[config.mk]
export PLATFORM = asap7
export DESIGN_NAME = sdr_tx_scheduler_flat
export DESIGN_NICKNAME = d
export VERILOG_FILES = /design/src/rtl/sdr_tx_scheduler_if.sv /design/src/rtl/sdr_tx_scheduler.sv /design/src/flat_wrapper.sv
export SDC_FILE = /design/constraint.sdc
export NUM_CORES = 1
export LEC_CHECK = 0
export CAP_MARGIN = 0
export CORE_AREA = 1 1 8.9 9.1
export CORNER = BC
export DETAILED_ROUTE_END_ITERATION = 6
export DIE_AREA = 0 0 9.9 10.1
export DONT_BUFFER_PORTS = 1
export PLACE_DENSITY = 0.71
export SLEW_MARGIN = 20
export SYNTH_ARGS = -nofsm -noshare
export SYNTH_HDL_FRONTEND = slang
export SYNTH_SLANG_ARGS = --single-unit
export TNS_END_PERCENT = 20
[constraint.sdc]
# times in ps, capacitances in fF
create_clock -name tx_clock -period 415 [get_ports tx_clock]
set_input_delay 0 -clock tx_clock [delete_from_list [all_inputs] [get_ports tx_clock]]
set_output_delay 0 -clock tx_clock [all_outputs]
set_load 1 [all_outputs]
[src/rtl/sdr_tx_scheduler_if.sv]
// Request/grant bundle between the packet sources and the UDP transmit scheduler.
// The master side drives requests and send_done; the scheduler (slave) returns
// the grant and status.
interface sdr_tx_scheduler_if #(
   parameter int NR = 4
);
   logic          run;
   logic          discovery_req;
   logic          cc_req;
   logic          mic_req;
   logic          wb_enable;
   logic          wb_req;
   logic [NR-1:0] ddc_req;
   logic          send_done;
   logic          grant_valid;
   logic [7:0]    grant_id;
   logic [NR-1:0] grant_ddc;
   logic          busy;
   logic          timeout_err;

   modport master (
      output run, discovery_req, cc_req, mic_req, wb_enable, wb_req, ddc_req, send_done,
      input  grant_valid, grant_id, grant_ddc, busy, timeout_err
   );

   modport slave (
      input  run, discovery_req, cc_req, mic_req, wb_enable, wb_req, ddc_req, send_done,
      output grant_valid, grant_id, grant_ddc, busy, timeout_err
   );
endinterface

[src/rtl/sdr_tx_scheduler.sv]
// Transmit scheduler: picks which packet source owns the single UDP send engine.
// Fixed priority disc > CC > mic > WB > DDC, with DDCs served round-robin and
// WB slotted in once per DDC rotation. A grant is held until send_done, a
// watchdog expiry, or run dropping on a non-discovery grant.
module sdr_tx_scheduler #(
   parameter int NR         = 4,
   parameter int GAP_CYCLES = 2,
   parameter int TIMEOUT    = 65535
) (
   input logic              tx_clock,
   input logic              reset_n,
   sdr_tx_scheduler_if.slave bus
);

   localparam int PW = (NR > 1) ? $clog2(NR) : 1;
   localparam int SW = PW + 1;

   // Last GAP count value before returning to IDLE; GAP_CYCLES=0 still spends one cycle in GAP.
   localparam logic [3:0]  GAP_LAST = (GAP_CYCLES == 0) ? 4'd0 : 4'(GAP_CYCLES - 1);
   localparam logic [15:0] WD_LAST  = (TIMEOUT <= 1) ? 16'd0 : 16'(TIMEOUT - 1);

   localparam logic [1:0] ST_IDLE  = 2'd0;
   localparam logic [1:0] ST_GRANT = 2'd1;
   localparam logic [1:0] ST_HOLD  = 2'd2;
   localparam logic [1:0] ST_GAP   = 2'd3;

   logic [1:0]    state_reg;
   logic          grant_valid_reg;
   logic [7:0]    grant_id_reg;
   logic [NR-1:0] grant_ddc_reg;
   logic          timeout_err_reg;
   logic [PW-1:0] rr_ptr_reg;
   logic          wb_eligible_reg;
   logic [3:0]    gap_cnt_reg;
   logic [15:0]   wd_cnt_reg;

   logic [PW-1:0] scan_idx [NR];
   logic          ddc_found;
   logic [PW-1:0] ddc_k;
   logic [PW-1:0] rr_ptr_next;
   logic          win_valid;
   logic          win_is_ddc;
   logic          win_is_wb;
   logic [7:0]    win_id;
   logic [NR-1:0] win_ddc;
   logic          run_abort;

   // Scan order for the DDC round-robin: rr_ptr, rr_ptr+1, ... modulo NR.
   genvar gi;
   generate
      for (gi = 0; gi < NR; gi++) begin : g_scan
         logic [SW-1:0] sum;
         assign sum          = {1'b0, rr_ptr_reg} + SW'(gi);
         assign scan_idx[gi] = (sum >= SW'(NR)) ? PW'(sum - SW'(NR)) : PW'(sum);
      end
   endgenerate

   // First requesting DDC in round-robin order starting at rr_ptr.
   always_comb begin
      ddc_found = 1'b0;
      ddc_k     = '0;
      for (int i = 0; i < NR; i++) begin
         if (!ddc_found && bus.ddc_req[scan_idx[i]]) begin
            ddc_found = 1'b1;
            ddc_k     = scan_idx[i];
         end
      end
      rr_ptr_next = (ddc_k == PW'(NR - 1)) ? '0 : ddc_k + PW'(1);
   end

   // Fixed-priority winner; only discovery may win while run is low.
   always_comb begin
      win_valid  = 1'b0;
      win_is_ddc = 1'b0;
      win_is_wb  = 1'b0;
      win_id     = 8'd0;
      win_ddc    = '0;
      if (bus.discovery_req) begin
         win_valid = 1'b1;
         win_id    = 8'd0;
      end else if (bus.run) begin
         if (bus.cc_req) begin
            win_valid = 1'b1;
            win_id    = 8'd1;
         end else if (bus.mic_req) begin
            win_valid = 1'b1;
            win_id    = 8'd2;
         end else if (wb_eligible_reg && bus.wb_enable && bus.wb_req) begin
            win_valid = 1'b1;
            win_is_wb = 1'b1;
            win_id    = 8'd3;
         end else if (ddc_found) begin
            win_valid      = 1'b1;
            win_is_ddc     = 1'b1;
            win_id         = 8'd11 + 8'(ddc_k);
            win_ddc[ddc_k] = 1'b1;
         end
      end
   end

   // A non-discovery grant is released as if done when the host clears run.
   assign run_abort = !bus.run && (grant_id_reg != 8'd0);

   // Scheduler state machine, grant registers, round-robin pointer and counters.
   always_ff @(posedge tx_clock or negedge reset_n) begin
      if (!reset_n) begin
         state_reg       <= ST_IDLE;
         grant_valid_reg <= 1'b0;
         grant_id_reg    <= 8'd0;
         grant_ddc_reg   <= '0;
         timeout_err_reg <= 1'b0;
         rr_ptr_reg      <= '0;
         wb_eligible_reg <= 1'b0;
         gap_cnt_reg     <= 4'd0;
         wd_cnt_reg      <= 16'd0;
      end else begin
         timeout_err_reg <= 1'b0;
         if (!bus.wb_enable) begin
            wb_eligible_reg <= 1'b0;
         end
         case (state_reg)
            ST_IDLE: begin
               if (bus.wb_enable) begin
                  if (win_is_wb) begin
                     wb_eligible_reg <= 1'b0;
                  end else if (!(|bus.ddc_req) || (win_is_ddc && rr_ptr_next == '0)) begin
                     wb_eligible_reg <= 1'b1;
                  end
               end
               if (win_valid) begin
                  state_reg       <= ST_GRANT;
                  grant_valid_reg <= 1'b1;
                  grant_id_reg    <= win_id;
                  grant_ddc_reg   <= win_ddc;
                  if (win_is_ddc) begin
                     rr_ptr_reg <= rr_ptr_next;
                  end
               end
            end
            ST_GRANT: begin
               wd_cnt_reg <= 16'd0;
               if (run_abort) begin
                  state_reg       <= ST_GAP;
                  grant_valid_reg <= 1'b0;
                  gap_cnt_reg     <= 4'd0;
               end else begin
                  state_reg <= ST_HOLD;
               end
            end
            ST_HOLD: begin
               if (bus.send_done || run_abort) begin
                  state_reg       <= ST_GAP;
                  grant_valid_reg <= 1'b0;
                  gap_cnt_reg     <= 4'd0;
               end else if (wd_cnt_reg == WD_LAST) begin
                  state_reg       <= ST_GAP;
                  grant_valid_reg <= 1'b0;
                  gap_cnt_reg     <= 4'd0;
                  timeout_err_reg <= 1'b1;
               end else begin
                  wd_cnt_reg <= wd_cnt_reg + 16'd1;
               end
            end
            default: begin
               if (gap_cnt_reg == GAP_LAST) begin
                  state_reg <= ST_IDLE;
               end else begin
                  gap_cnt_reg <= gap_cnt_reg + 4'd1;
               end
            end
         endcase
      end
   end

   assign bus.grant_valid = grant_valid_reg;
   assign bus.grant_id    = grant_id_reg;
   assign bus.grant_ddc   = grant_ddc_reg;
   assign bus.busy        = (state_reg != ST_IDLE);
   assign bus.timeout_err = timeout_err_reg;

endmodule
[src/flat_wrapper.sv]
// flat-port wrapper written by rule: the top's interface ports become plain ports
module sdr_tx_scheduler_flat 
#(
   parameter int NR         = 4,
   parameter int GAP_CYCLES = 2,
   parameter int TIMEOUT    = 65535
)
  (tx_clock, reset_n, bus_run, bus_discovery_req, bus_cc_req, bus_mic_req, bus_wb_enable, bus_wb_req, bus_ddc_req, bus_send_done, bus_grant_valid, bus_grant_id, bus_grant_ddc, bus_busy, bus_timeout_err);
  sdr_tx_scheduler_if #(.NR(NR)) bus_i ();
  input logic tx_clock;
  input logic reset_n;
  input wire logic [$bits(bus_i.run)-1:0] bus_run;
  input wire logic [$bits(bus_i.discovery_req)-1:0] bus_discovery_req;
  input wire logic [$bits(bus_i.cc_req)-1:0] bus_cc_req;
  input wire logic [$bits(bus_i.mic_req)-1:0] bus_mic_req;
  input wire logic [$bits(bus_i.wb_enable)-1:0] bus_wb_enable;
  input wire logic [$bits(bus_i.wb_req)-1:0] bus_wb_req;
  input wire logic [$bits(bus_i.ddc_req)-1:0] bus_ddc_req;
  input wire logic [$bits(bus_i.send_done)-1:0] bus_send_done;
  output wire logic [$bits(bus_i.grant_valid)-1:0] bus_grant_valid;
  output wire logic [$bits(bus_i.grant_id)-1:0] bus_grant_id;
  output wire logic [$bits(bus_i.grant_ddc)-1:0] bus_grant_ddc;
  output wire logic [$bits(bus_i.busy)-1:0] bus_busy;
  output wire logic [$bits(bus_i.timeout_err)-1:0] bus_timeout_err;
  assign bus_i.run = bus_run;
  assign bus_i.discovery_req = bus_discovery_req;
  assign bus_i.cc_req = bus_cc_req;
  assign bus_i.mic_req = bus_mic_req;
  assign bus_i.wb_enable = bus_wb_enable;
  assign bus_i.wb_req = bus_wb_req;
  assign bus_i.ddc_req = bus_ddc_req;
  assign bus_i.send_done = bus_send_done;
  assign bus_grant_valid = bus_i.grant_valid;
  assign bus_grant_id = bus_i.grant_id;
  assign bus_grant_ddc = bus_i.grant_ddc;
  assign bus_busy = bus_i.busy;
  assign bus_timeout_err = bus_i.timeout_err;
  sdr_tx_scheduler #(.NR(NR), .GAP_CYCLES(GAP_CYCLES), .TIMEOUT(TIMEOUT)) u_core (.tx_clock(tx_clock), .reset_n(reset_n), .bus(bus_i));
endmodule
; Word level (Yosys, flattened, before mapping)
; Index checks and enable logic that the tools add are counted.
[op_classes]
n_addsub = 11
n_lt_le_gt_ge = 10
n_eq_ne = 11
mux = 78
bitwise_logic = 1
n_reduce_logical = 29
[op_table]
columns = operator, count
row1 = $mux 8, 6
row2 = $mux 4, 10
row3 = $mux 1, 38
row4 = $mux 16, 2
row5 = $pmux 16 s2, 1
row6 = $mux 2, 13
row7 = $add 16x1->16 const B, 1
row8 = $eq 16x16->1 const B, 1
row9 = $lt 2x3->1 const B, 5
row10 = $pmux 4 s3, 1
row11 = $ge 3x3->1 const B, 3
row12 = $reduce_and 3->1, 3
row13 = $bmux 1 s2, 4
row14 = $logic_and 1x1->1, 8
row15 = $reduce_and 4->1, 2
row16 = $reduce_bool 8->1, 1
row17 = $sub 2x1->2 const B, 4
row18 = $add 2x2->3 const B, 2
row19 = $pmux 2 s3, 1
row20 = $add 4x2->5 const A, 1
row21 = $logic_not 1->1, 5
row22 = $add 4x1->4 const B, 1
row23 = $eq 2x2->1 const B, 2
row24 = $eq 4x1->1 const B, 1
row25 = other kinds (19), 24
[totals]
ff_bits = 39
in_bits = 13
out_inout_bits = 15
elab_cells = 149

; Depth between registers and ports, before layout
; Gate-level depths: netlist of the first run.
[logic_depth]
depth_word = 26
mapped_depth = 8
depth_no_buf = 5

; Least setup slack after synthesis of the first run
; Ideal clock, no wire load.
[synth_timing]
kind = reg2reg
start = register u_core.wd_cnt_reg[10]
end = register u_core.wd_cnt_reg[7]
setup_ps = 15.1
arrival_ps = 200.3
required_ps = 399.9
path_slack_ps = 199.6
path_stages_with_launch = 8
path_buffers = 2
period_less_slack_ps = 215.4
path_cell_list = DFFASRHQNx1 > OR5x1 > OR5x1 > BUFx3 > AO21x1 > BUFx6f > AO32x1 > AOI21x1
[synth_between]
elab_chain_len = 3
[synth_lines]
columns = element, line
row1 = from (decl), sdr_tx_scheduler.sv:35  ; logic [15:0] wd_cnt_reg;
row2 = from (signal assigned), sdr_tx_scheduler.sv:161  ; wd_cnt_reg <= wd_cnt_reg + 16'd1;
row3 = $eq 16x16->1, sdr_tx_scheduler.sv:155  ; end else if (wd_cnt_reg == WD_LAST) begin
row4 = $ne 2x2->1 (no line), -
row5 = $reduce_and 3->1 (no line), -
; No other way between the ends.
; A chain may end at the register's enable or synchronous reset.

; Worst setup path after layout of the first run
[layout_timing]
start = register u_core.wd_cnt_reg[13]
end = register u_core.state_reg[0]
[layout_between]
elab_chain_len = 3
[layout_lines]
columns = element, line
row1 = $eq 16x16->1, sdr_tx_scheduler.sv:155
row2 = $ne 3x1->1 (no line), -
row3 = $reduce_and 3->1 (no line), -
row4 = to (signal assigned), sdr_tx_scheduler.sv:152  ; state_reg <= ST_GAP;
row5 = to (signal assigned), sdr_tx_scheduler.sv:156  ; state_reg <= ST_GAP;
row6 = to (signal assigned), sdr_tx_scheduler.sv:166  ; state_reg <= ST_IDLE;
row7 = to (decl), sdr_tx_scheduler.sv:27  ; logic [1:0] state_reg;
; No other way between the ends.

==> results.toml, run 1 <==
[global_route]
first_global_vias = 2147
grt_usage_pct = 7.55
gr-total-overflow = 0
grt_pass1_wl_um = 971
grt_max_degree = 36

[critical_path]
critPathArrivalTime_ps = 265
cp_max_fo = 7
cp-endpoint = "u_core.state_reg[0]"
path_cells = "OR4x1 -> OR5x1 -> NAND2x1 -> AND2x2 -> AO221x1 -> BUFx2"
r2r_start = "u_core.wd_cnt_reg[13]"
cpPeakStageDelay_ps = 62
worst-path-buf-inv = 1
reg2reg_depth = 6
critical_path_depth = 6
path_delay_family = "simple AND/OR/NAND/NOR gates"
cp.required_ps = 440
cp-startpoint = "u_core.wd_cnt_reg[13]"
crit_path_top_delay_cell = "DFFASRHQNx1"
setup.reg_to_reg.worst_slack_ps = 175
start_kind = "register"
end_kind = "register"
crit_type = "register to register"
r2r_end = "u_core.state_reg[0]"

[floorplanning]
dieHeight_um = 10.1
coreArea_um2 = 61.3
die_area_um2 = 100
die_w_um = 9.90
row_count = 29
start_util_pct = 53.2
ios = 28

[sta]
maxSlewViolCount = 0
rsz0062_at_grt = "false"
period_share_pct = 57.8
fmax_mhz = 4170
whs_ps = -1.41
layout_min_cycle_time_ps = 240
tns_ps = 0
slew_headroom_pct = 63.4
hold_viol = 4
tightest_slew_ps = 117
fin_worst_skew_ps = 3.77
setup_viol = 0

[final_layout]
num_antenna_cells = 0
drive_above_1_share_pct = 26.5
largest_register_ff_count = 16
area_growth_pct = 15.3
final_nets = 307
fillers = 350

[clock_network]
cts-root-buf = "BUFx2"
cts_buffer_depth = 2
cts_num_sinks = 35
worstSkewPairLatency_ps = 38
ctsResizeCount = 0
cts_tree = "built"
cts-buffers-inserted = 5
h-tree-depth = 2
clk_pin_slew_ps = 24

[place]
io_buffers = 0
dp_hpwl_um = 432
gp_congestion = 0.550

[outcome]
violations = "negative hold slack"
status = "finished with violations"

[detailed_routing]
drt-pass1-iter-count = 4
wl_m2_um = 211
drt.antenna.violating_nets = 0
m3_length_um = 291
num_vias = 2395
via_per_inst = 6.80
routed_wirelength_um = 587
drc = 0
drt_iter0_drc = 45
wl_per_cell_um = 1.67
m4_length_um = 62

[logic_synthesis]
synth_cell_type_count = 36
synth_warnings = 1
postSynth.asyncResetShare_pct = 100
synth-seq-cells = 35
synth_top_area_cell = "DFFASRHQNx1"
synth_fa_ha_area_share_pct = 0
synth.top_cell.area_share_pct = 40.7
seq_area_frac_synth_pct = 40.7
syn-cell-area_um2 = 32.6
synth_area_leaders = "DFFASRHQNx1 (41%), INVx1 (5.0%), OR3x1 (4.8%), AO21x1 (4.6%), AO31x2 (4.3%)"
synth-xor-area-share_pct = 0.983
synthFlopType = "DFFASRHQNx1"
synth_comb_area_leader = "compound AO/OA/AOI/OAI gates"
yosysMostFrequentCell = "INVx1"
synth_common_cells = "INVx1 (37), DFFASRHQNx1 (35), OR3x1 (18), AO21x1 (17), NOR2x1 (12)"
syn-mean-instance-area_um2 = 0.138
synthesis.instances = 236
synth_compound_area_share_pct = 26.1
synthSimpleGateAreaFrac_pct = 24.0

[pwr]
leakagePower_uw = 0.0171
irDropWorstVdd_mv = 2.87
power.density_nw_per_um2 = 12700
p_total_uw = 479

[min_path]
hold_class = "input port to asynchronous set/reset pin"

[run]
maxCapViolCount = 0
==> tightest hold or removal path, cell delays in order <==
cell and delay (ps):
BUFx2 10, BUFx2 12, BUFx2 45
==> per-layer routing <==
metal | vias up | share of wire, % | track usage [%]
M7 | - | 0 | 0
M6 | 0 | 0 | 0
M5 | 0 | 3.7 | 2.59
M4 | 26 | 11 | 2.80
M3 | 160 | 50 | 15.2
M2 | 1307 | 36 | 16.3
M1 | 902 | - | -
==> repair_timing <==
action                                  CTS  global route
hold endpoints to repair                 53             0
hold buffers                             26             0
setup buffers                             0             0
endpoints found under the setup margin    0             0
==> cells by family after synthesis <==
family                    Yosys count
and+or+nand+nor                    80
xor gates and xnor gates            2
buffers and inverters              49
AOI/OAI and AO/OA                  68
DFF                                35
other                               2
==> cells in the final DEF (no fill, tap or decap), drive strengths merged, types with 7 or more instances in the layout <==
cell type	instances
AND2	9
AND3	9
AO21	17
AOI21	9
BUF	33
DFFASRHQN	35
INV	37
NOR2	12
OA21	7
OA211	8
OAI21	8
OR2	8
OR3	18
TIEHI	35
==> area by class of cell <==
| type | count | area, µm² | share of cell area [%] |
|---|---|---|---|
| tie cells | 39 | 1.71 | 4.53 |
| multi-input cells | 150 | 16.7 | 44.3 |
| repair buffers | 26 | 1.90 | 5.04 |
| flip-flops and latches | 35 | 13.3 | 35.3 |
| clock buffers | 7 | 0.773 | 2.05 |
| well taps | 58 | 1.69 | 4.50 |
| inverters | 37 | 1.62 | 4.30 |
==> power by group <==
group / total (µW) / switching [µW] / internal [µW] / leakage [µW]
Sequential: 167 / 37.5 / 130 / 0.00368
Clock: 83.6 / 40.4 / 43.3 / 0.000598
Combinational: 228 / 128 / 99.9 / 0.0128
Total: 479 / 206 / 273 / 0.0171
==> through the flow <==
| stage | area, µm² | worst slack, ps | std cells | util [%] |
|---|---|---|---|---|
| after detailed placement | 34.9 | 182 | 319 | 57.0 |
| after CTS | 37.6 | 177 | 352 | 61.4 |
| after global placement | 34.9 | 184 | 319 | 57.0 |
| final | 37.6 | 175 | 352 | 61.4 |
| after global routing | 37.6 | 171 | 352 | 61.4 |
| after floorplan | 34.2 | 200 | 273 | - |
==> worst min-delay path by stage <==
stage,from,endpoint,slack (ps),cells after the start
2_1_floorplan,reset_n,u_core.bus.grant_ddc[0],-17,0
3_3_place_gp,reset_n,u_core.wb_eligible_reg,-16,0
3_5_place_dp,reset_n,u_core.wb_eligible_reg,-16,0
4_1_cts,bus_wb_enable,u_core.bus.grant_id[0],0.07,4
5_1_grt,bus_cc_req,u_core.bus.grant_id[0],0.04,4
6_report,reset_n,u_core.bus.grant_ddc[0],-1,3
Power figures use the tool's default switching activity.
==> run 2, diff against run 1 <==
- clock period: 415 -> 250 ps (I/O delays scaled with it)
==> run 2 against run 1 <==
Effect of this change: sequential cell count is the same; non-clock buffer count rose by 7; global-route usage is 0.18 points higher; fmax is 2.7% higher; sequential share of layout area fell by 0.57 points; the flow now finishes without violations; critical path type unchanged.
==> results.toml, run 2 (synthesis gave the netlist of run 1 again) <==
[detailed_routing]
drc = 0
drt_iter0_drc = 60
drt-pass1-iter-count = 4
via_per_inst = 6.74
wl_per_cell_um = 1.67
routed_wirelength_um = 599
num_vias = 2421
drt.antenna.violating_nets = 0

[clock_network]
cts-root-buf = "BUFx2"
cts_tree = "built"
ctsResizeCount = 0
h-tree-depth = 2
clk_pin_slew_ps = 24
cts_buffer_depth = 2
worstSkewPairLatency_ps = 38
cts-buffers-inserted = 5
cts_num_sinks = 35

[sta]
layout_min_cycle_time_ps = 234
fin_worst_skew_ps = 4.30
tns_ps = 0
maxSlewViolCount = 0
slew_headroom_pct = 64.1
rsz0062_at_grt = "false"
hold_viol = 0
setup_viol = 0
tightest_slew_ps = 115
whs_ps = 1.27
period_share_pct = 93.5
fmax_mhz = 4280

[pwr]
power.density_nw_per_um2 = 20900
irDropWorstVdd_mv = 4.68
p_total_uw = 801
leakagePower_uw = 0.0180

[global_route]
grt_max_degree = 36
grt_pass1_wl_mm = 1.01
first_global_vias = 2244
gr-total-overflow = 0
grt_usage_pct = 7.73

[critical_path]
r2r_end = "u_core.state_reg[0]"
end_kind = "register"
path_cells = "OR5x1 -> OR5x1 -> NAND2x1 -> AND2x2 -> AO221x1 -> BUFx2"
path_delay_family = "simple AND/OR/NAND/NOR gates"
cp.required_ps = 275
critPathArrivalTime_ps = 259
worst_path_most_repeated_cell = "OR5x1"
cp_max_fo = 7
cpPeakStageDelay_ps = 46
crit_type = "register to register"
worst-path-buf-inv = 1
reg2reg_depth = 6
critical_path_depth = 6
crit_path_top_delay_cell = "OR5x1"
r2r_start = "u_core.wd_cnt_reg[11]"
setup.reg_to_reg.worst_slack_ps = 16
cp-endpoint = "u_core.state_reg[0]"
start_kind = "register"
cp-startpoint = "u_core.wd_cnt_reg[11]"

[place]
gp_congestion = 0.546
io_buffers = 0
dp_hpwl_um = 445
dp_cells = 326

[run]
maxCapViolCount = 0

[final_layout]
num_antenna_cells = 0
finalNonFillerCells = 359
largest_register_ff_count = 16
final_cell_mix = "INVx1 (37), DFFASRHQNx1 (35), TIEHIx1 (35)"
final_common_cell = "INVx1"
area_growth_pct = 17.2
drive_above_1_share_pct = 28.2
final_nets = 314
postLayoutCoreUtil_pct = 62.4

[floorplanning]
row_count = 29
dieHeight_um = 10.1
ios = 28
die_w_um = 9.90
coreArea_um2 = 61.3
die_area_um2 = 100
start_util_pct = 53.2

[min_path]
hold_class = "input port to register"
min_from = "bus_run"

[outcome]
status = "complete, no violations"
run 2: cell count changes in the layout (fill, tap and decap cells not counted), sizes merged:
cell / before / now
BUF: 33 / 40
run 2: routing by layer:
layer / routed length [µm] / vias to the layer above / track usage (%) / part of all wire (%)
M2: 215 / 1333 / 17.1 / 36
M5: 20 / 0 / 2.20 / 3.3
M1: - / 916 / - / -
M7: 0 / - / 0 / 0
M6: 0 / 0 / 0 / 0
M4: 67 / 20 / 2.60 / 11
M3: 296 / 152 / 15.8 / 49
run 2: worst min-delay path by stage:
stage	to	slack, ps	cells after the start
floorplan	u_core.bus.grant_ddc[0]	-17	0
global placement	u_core.wb_eligible_reg	-16	0
detailed placement	u_core.wb_eligible_reg	-16	0
CTS	u_core.rr_ptr_reg[1]	0.1	4
global route	u_core.rr_ptr_reg[1]	1	4
finish	u_core.gap_cnt_reg[0]	1	4
run 2: final cells by class:
class                   instances  area (µm²)
multi-input cells             150        16.7
repair buffers                 33        2.51
tie cells                      39        1.71
well taps                      58        1.69
clock buffers                   7       0.773
flip-flops and latches         35        13.3
inverters                      37        1.62
fillers                       343        23.1
run 2: worst min-delay path, cell delays in order:
cell and delay, ps:
BUFx2 15, NOR2x1 15, OAI21x1 16, AOI21x1 7
run 2: per-stage QoR:
step / instance area, µm² / setup slack, ps
2_1_floorplan: 34.2 / 34.6
3_3_place_gp: 35.6 / 26.4
3_5_place_dp: 35.6 / 25.0
4_1_cts: 38.2 / 17.5
5_1_grt: 38.2 / 11.8
6_report: 38.2 / 16.2
run 2: what timing repair did:
action,in CTS,in global routing
hold endpoints to repair,53,0
hold buffers,26,0
setup buffers,0,0
endpoints found under the setup margin,0,0
run 2: where the power goes:
| part | switching, µW | total [µW] | internal [µW] |
|---|---|---|---|
| sequential | 59.4 | 275 | 215 |
| clock | 67.7 | 140 | 71.8 |
| combinational | 217 | 386 | 170 |
| total | 344 | 801 | 457 |
